--- config.mk ---
export PLATFORM = ihp-sg13g2
export DESIGN_NAME = simple_proc_ctrl
export DESIGN_NICKNAME = d
export VERILOG_FILES = /design/src/rtl/proc_pkg.sv /design/src/rtl/proc_regfile.sv /design/src/rtl/simple_proc_ctrl.sv
export SDC_FILE = /design/constraint.sdc
export NUM_CORES = 1
export LEC_CHECK = 0
export ABC_AREA = 1
export BUFFER_PORTS_ARGS = -buffer_cell sg13g2_buf_2
export CAP_MARGIN = 30
export CORE_MARGIN = 24
export CORE_UTILIZATION = 65
export CTS_CLUSTER_SIZE = 5
export DETAILED_ROUTE_END_ITERATION = 7
export PLACE_DENSITY_LB_ADDON = 0.3
export RECOVER_POWER = 50
export SLEW_MARGIN = 20
export SYNTH_ARGS = -nofsm -noshare
export SYNTH_HDL_FRONTEND = slang
export SYNTH_SLANG_ARGS = --single-unit
export TNS_END_PERCENT = 100
--- constraint.sdc ---
create_clock -name clk -period 4 [get_ports clk]
set_input_delay 0.2 -clock clk [delete_from_list [all_inputs] [get_ports clk]]
set_output_delay 0.2 -clock clk [all_outputs]
set_load 0.05 [all_outputs]
--- src/rtl/proc_pkg.sv ---
// +----------------------------------------------------------------------+
// | proc_pkg                                                             |
// | Shared widths, opcode constants and FSM state type for the 8-bit     |
// | simple processor control unit.                                       |
// | Revision: 1.0                                                        |
// +----------------------------------------------------------------------+
`default_nettype none

package proc_pkg;

  localparam int DATA_W   = 8;
  localparam int REG_AW   = 2;
  localparam int NUM_REGS = 1 << REG_AW;

  localparam logic [DATA_W-1:0] PC_STEP = DATA_W'(1);

  // Major opcode field ir[7:6]
  localparam logic [1:0] OP_ADD  = 2'b00;
  localparam logic [1:0] OP_SUB  = 2'b01;
  localparam logic [1:0] OP_ADDI = 2'b10;
  localparam logic [1:0] OP_CTL  = 2'b11;

  typedef enum logic [2:0] {
    IDLE   = 3'd0,
    FETCH  = 3'd1,
    DECODE = 3'd2,
    EXEC   = 3'd3,
    WB     = 3'd4,
    HALTED = 3'd5
  } state_e;

endpackage

`default_nettype wire

--- src/rtl/proc_regfile.sv ---
// +----------------------------------------------------------------------+
// | proc_regfile                                                         |
// | 4x8 register file: two combinational operand read ports, one         |
// | combinational debug read port, one synchronous write port.           |
// | Revision: 1.0                                                        |
// +----------------------------------------------------------------------+
`default_nettype none

module proc_regfile
  import proc_pkg::*;
(
  input  logic              clk,
  input  logic              rst,
  input  logic              we_i,
  input  logic [REG_AW-1:0] waddr_i,
  input  logic [DATA_W-1:0] wdata_i,
  input  logic [REG_AW-1:0] raddr_a_i,
  input  logic [REG_AW-1:0] raddr_b_i,
  input  logic [REG_AW-1:0] dbg_sel_i,
  output logic [DATA_W-1:0] rdata_a_o,
  output logic [DATA_W-1:0] rdata_b_o,
  output logic [DATA_W-1:0] dbg_data_o
);

  logic [DATA_W-1:0] regs_q [NUM_REGS];

  // Register storage: cleared on reset, single write per clock
  always_ff @(posedge clk or posedge rst) begin
    if (rst) begin
      for (int i = 0; i < NUM_REGS; i++) begin
        regs_q[i] <= '0;
      end
    end else if (we_i) begin
      regs_q[waddr_i] <= wdata_i;
    end
  end

  assign rdata_a_o  = regs_q[raddr_a_i];
  assign rdata_b_o  = regs_q[raddr_b_i];
  assign dbg_data_o = regs_q[dbg_sel_i];

endmodule

`default_nettype wire

--- src/rtl/simple_proc_ctrl.sv ---
// +----------------------------------------------------------------------+
// | simple_proc_ctrl                                                     |
// | Multi-cycle control unit: fetch over req/ack, decode, execute        |
// | add/sub/addi, PC-relative branch-if-r0-zero, halt.                   |
// | Revision: 1.0                                                        |
// +----------------------------------------------------------------------+
`default_nettype none

module simple_proc_ctrl
  import proc_pkg::*;
(
  input  logic              clk,
  input  logic              rst,
  input  logic              start_i,
  output logic              imem_req_o,
  output logic [DATA_W-1:0] imem_addr_o,
  input  logic              imem_ack_i,
  input  logic [DATA_W-1:0] imem_rdata_i,
  output logic              busy_o,
  output logic              halted_o,
  output logic [DATA_W-1:0] pc_out_o,
  input  logic [REG_AW-1:0] dbg_sel_i,
  output logic [DATA_W-1:0] dbg_data_o
);

  state_e            state_q;
  logic [DATA_W-1:0] pc_q;
  logic [DATA_W-1:0] ir_q;
  logic [DATA_W-1:0] opa_q;
  logic [DATA_W-1:0] opb_q;
  logic [DATA_W-1:0] res_q;
  logic              zero_q;
  logic              imem_req_q;
  logic              busy_q;
  logic              halted_q;

  logic [1:0]        w_op;
  logic [REG_AW-1:0] w_rd;
  logic [REG_AW-1:0] w_rs;
  logic [REG_AW-1:0] w_raddr_a;
  logic [DATA_W-1:0] w_rdata_a;
  logic [DATA_W-1:0] w_rdata_b;
  logic [DATA_W-1:0] w_sext3;
  logic [DATA_W-1:0] w_sext5;
  logic [DATA_W-1:0] w_pc_plus1;
  logic [DATA_W-1:0] w_pc_branch;
  logic              w_rf_we;
  logic [DATA_W-1:0] res_d;

  assign w_op = ir_q[7:6];
  assign w_rd = ir_q[5:4];
  assign w_rs = ir_q[3:2];

  // Control instructions test r0, so port A is steered to r0 for them
  assign w_raddr_a = (w_op == OP_CTL) ? '0 : w_rd;

  assign w_sext3     = {{(DATA_W-3){ir_q[2]}}, ir_q[2:0]};
  assign w_sext5     = {{(DATA_W-5){ir_q[4]}}, ir_q[4:0]};
  assign w_pc_plus1  = pc_q + PC_STEP;
  assign w_pc_branch = pc_q + w_sext5;

  // Destination is written only on the edge that leaves WB
  assign w_rf_we = (state_q == WB);

  proc_regfile u_regfile (
    .clk        (clk),
    .rst        (rst),
    .we_i       (w_rf_we),
    .waddr_i    (w_rd),
    .wdata_i    (res_q),
    .raddr_a_i  (w_raddr_a),
    .raddr_b_i  (w_rs),
    .dbg_sel_i  (dbg_sel_i),
    .rdata_a_o  (w_rdata_a),
    .rdata_b_o  (w_rdata_b),
    .dbg_data_o (dbg_data_o)
  );

  // ALU result from the operands latched in DECODE
  always_comb begin
    res_d = opa_q + opb_q;
    case (w_op)
      OP_SUB:  res_d = opa_q - opb_q;
      OP_ADDI: res_d = opa_q + w_sext3;
      default: res_d = opa_q + opb_q;
    endcase
  end

  // Instruction sequencer with registered handshake/status outputs
  always_ff @(posedge clk or posedge rst) begin
    if (rst) begin
      state_q    <= IDLE;
      pc_q       <= '0;
      ir_q       <= '0;
      opa_q      <= '0;
      opb_q      <= '0;
      res_q      <= '0;
      zero_q     <= 1'b0;
      imem_req_q <= 1'b0;
      busy_q     <= 1'b0;
      halted_q   <= 1'b0;
    end else begin
      case (state_q)
        IDLE: begin
          if (start_i) begin
            state_q    <= FETCH;
            pc_q       <= '0;
            imem_req_q <= 1'b1;
            busy_q     <= 1'b1;
          end
        end
        FETCH: begin
          if (imem_ack_i) begin
            ir_q       <= imem_rdata_i;
            imem_req_q <= 1'b0;
            state_q    <= DECODE;
          end
        end
        DECODE: begin
          opa_q   <= w_rdata_a;
          opb_q   <= w_rdata_b;
          zero_q  <= (w_rdata_a == '0);
          state_q <= EXEC;
        end
        EXEC: begin
          if (w_op != OP_CTL) begin
            res_q   <= res_d;
            state_q <= WB;
          end else if (ir_q[5]) begin
            state_q  <= HALTED;
            busy_q   <= 1'b0;
            halted_q <= 1'b1;
          end else begin
            pc_q       <= zero_q ? w_pc_branch : w_pc_plus1;
            imem_req_q <= 1'b1;
            state_q    <= FETCH;
          end
        end
        WB: begin
          pc_q       <= w_pc_plus1;
          imem_req_q <= 1'b1;
          state_q    <= FETCH;
        end
        HALTED: begin
          if (start_i) begin
            state_q    <= FETCH;
            pc_q       <= '0;
            imem_req_q <= 1'b1;
            busy_q     <= 1'b1;
            halted_q   <= 1'b0;
          end
        end
        default: begin
          state_q <= IDLE;
        end
      endcase
    end
  end

  assign imem_req_o  = imem_req_q;
  assign imem_addr_o = pc_q;
  assign busy_o      = busy_q;
  assign halted_o    = halted_q;
  assign pc_out_o    = pc_q;

endmodule

`default_nettype wire

==> results.json <==
{
  "grt_max_degree": 17,
  "placementRows": 29,
  "gr-usage-all-layers_pct": 9.137,
  "die_w_um": 163.1,
  "peakVddDrop_mv": 3.815,
  "reg2reg_setup_slack_ns": 2.30,
  "p_int_mw": 2.419,
  "drv_fanout": 1,
  "setup_slack_ns": 2.303,
  "io_pins": 41,
  "fin_cells": 692,
  "routedWlPerCell_um": 25.51,
  "yosys.area.top_type_share_pct": 44.97,
  "num_vias": 4614,
  "placed_area_um2": 8987,
  "clock_power_share_pct": 12.7,
  "clockRootBuffer": "buf_4",
  "wirelength_mm": 17.65,
  "drcViolationCount": 0,
  "skew_ns": 0.004152,
  "tightest_slew_ns": 0.3776,
  "cts_made_buffers": 17,
  "worst_setup_path_end_kind": "flip-flop",
  "drive_above_1_share_pct": 10.55,
  "leakage_nw": 253.5,
  "synthMuxAreaShare_pct": 1.286,
  "gr-total-overflow": 0,
  "clk_path_buf_depth": 2,
  "yosysSeqAreaShare_pct": 44.97,
  "synth_area_leaders": "dfrbpq_1, o21ai_1, nand2_1",
  "core_um2": 12580,
  "rsz0062_at_grt": "false",
  "dpl.cell_count": 673,
  "dr.pass1.iters": 5,
  "drt_iter0_drc": 385,
  "portBuffers": 40,
  "cts.htree.levels": 4,
  "dp_hpwl_mm": 13.95,
  "hold_path_class": "in -> reg",
  "synth_xor_area_share_pct": 4.385,
  "yosysWarningCount": 1,
  "ant_nets": 0,
  "power.share.sequential_pct": 44.6,
  "power_switching_mw": 1.550,
  "hold_violations": 0,
  "die_area_um2": 26590,
  "synth_compound_area_share_pct": 21.09,
  "startpoint_type": "flip-flop",
  "maxCapViolations": 0,
  "slew_viol_final": 0,
  "whs_ns": 0.05603,
  "syn_nets": 640,
  "path_clk_slew_ns": 0.03,
  "tritoncts": "built",
  "finalSetupViolCount": 0,
  "cts_sinks": 79,
  "final_cell_area_um2": 9377,
  "via_per_inst": 6.668,
  "antenna_found_initial": 0,
  "period_needed_ns": 1.697,
  "cts_setup_buffers": 0,
  "violations": "fanout limit",
  "synth-simple-area-share_pct": 20.01,
  "syn-instance-count": 626,
  "netSwitchingFraction_pct": 39.05,
  "synth_comb_area_leader": "compound AO/OA/AOI/OAI gates",
  "fin_tns_setup_ns": 0,
  "post-route-util_pct": 74.56,
  "critPathKind": "reg -> reg",
  "max_freq_mhz": 589.4,
  "clock_latency_ns": 0.33,
  "nets": 707,
  "p_comb_share_pct": 42.7,
  "syn2layout_area_growth_pct": 8.938,
  "synth.distinct_cells": 30,
  "syn_area_per_cell_um2": 13.75,
  "nFillCells": 590,
  "taps": 0,
  "worstPathMaxFanout": 6,
  "max-slew-margin-rel_pct": 84.94,
  "chipHeight_um": 163.1,
  "place_ws_ns": 2.349,
  "grt_pass1_vias": 4291,
  "ys_seq_elements": 79,
  "netlist_area_um2": 8608,
  "power.density_nw_per_um2": 423.3,
  "start_util_pct": 68.45,
  "total_power_mw": 3.969,
  "post-route-period-util_pct": 42.41,
  "status": "complete, but fails checks",
  "antennaDiodeCount": 0,
  "yosysTopAreaCell": "dfrbpq_1",
  "arrival_ns": 1.91,
  "routabilityCongestion": 0.5185,
  "grt_pass1_wl_mm": 27.94,
  "required_ns": 4.22
}
## cells in the final DEF (no fill, tap or decap), types with 18 or more instances in the layout
master / n
buf_2: 27
nand2_1: 106
buf_1: 57
a21oi_1: 74
nand3_1: 18
nor2_1: 45
dfrbpq_1: 79
inv_1: 68
o21ai_1: 96
a22oi_1: 19
## synth_stat cells (all sizes together)
cell and n:
a21o 3, and2 2, nor3 9, a22oi 19, xor2 10, buf 37, dfrbpq 79, a21oi 74
nor2 51, nand4 1, a221oi 2, xnor2 16, nor2b 1, nand3b 4, nand2 121, mux2 6
o21ai 96, inv 72, and3 1, nand3 18, nand2b 4
## sequential cells by signal, summed over array words and instances, names as in the netlist
name and count:
res_q 8, zero_q 1, opb_q 8, imem_addr_o 8, ir_q 8, state_q 3, halted_o 1, imem_req_o 1
u_regfile.regs_q 32, opa_q 8, busy_o 1
## timing repair
item,in CTS,in global routing
resized for setup,0,0
hold buffers,0,1
endpoints found under the hold margin,0,1
## cells by family (layout without fill, tap and decap cells)
kind of cell	Yosys count	in the layout
AOI/OAI and AO/OA	194	194
xor gates and xnor gates	26	26
buffers and inverters	109	175
DFF	79	79
muxes	6	6
and+or+nand+nor	212	212
## cell type report
cell class | count | area (um^2) | share of cell area [%]
timing repair buffer | 85 | 675.0 | 7.198
sequential | 79 | 3870 | 41.27
multi-input combinational | 438 | 4026 | 42.94
clock inverter | 1 | 5.443 | 0.05805
inverter | 72 | 408.2 | 4.354
clock buffer | 17 | 391.9 | 4.180
## final timing paths
check / from / endpoint / depth (start not counted)
worst max register to register: ir_q[6] / res_q[7] / 18
worst max-delay path: ir_q[6] / res_q[7] / 18
worst min-delay path: imem_rdata_i[2] / ir_q[2] / 3
worst min register to register: busy_o / busy_o / 2
min in group asynchronous: rst / u_regfile.regs_q[13] / 2
max in group asynchronous: rst / imem_addr_o[2] / 5
## routing by layer
metal / up-vias / GRT usage [%] / wire length, um
Metal1: 2255 / - / -
Metal2: 2120 / 24.14 / 8880
Metal3: 239 / 13.39 / 7439
Metal4: 0 / 0.2910 / 1331
Metal5: - / 0 / 0
## worst max-delay path, stage by stage (launching register included)
cell      delay, ns
dfrbpq_1       0.24
xnor2_1        0.26
nand2_1        0.13
nand2_2        0.06
nor3_2         0.04
o21ai_1        0.18
nand2_2        0.08
nand2_2        0.05
nand2_2        0.06
nand2_2        0.04
nand2_2        0.05
nand2_2        0.04
nand2_2        0.06
nand2_2        0.04
nand2_2        0.07
nand2_2        0.04
nand2_2        0.04
nand3_1        0.04
nand2_1        0.04
## power by group through the flow
| stage | clock, mW | sequential [mW] | combinational [mW] |
|---|---|---|---|
| after floorplan | 0 | 1.77 | 1.27 |
| after global placement | 0 | 1.77 | 1.61 |
| after detailed placement | 0 | 1.78 | 1.68 |
| after CTS | 0.509 | 1.77 | 1.69 |
| after global routing | 0.540 | 1.81 | 1.87 |
| final | 0.505 | 1.77 | 1.69 |
Note: power is estimated with default switching activity, not from simulation.
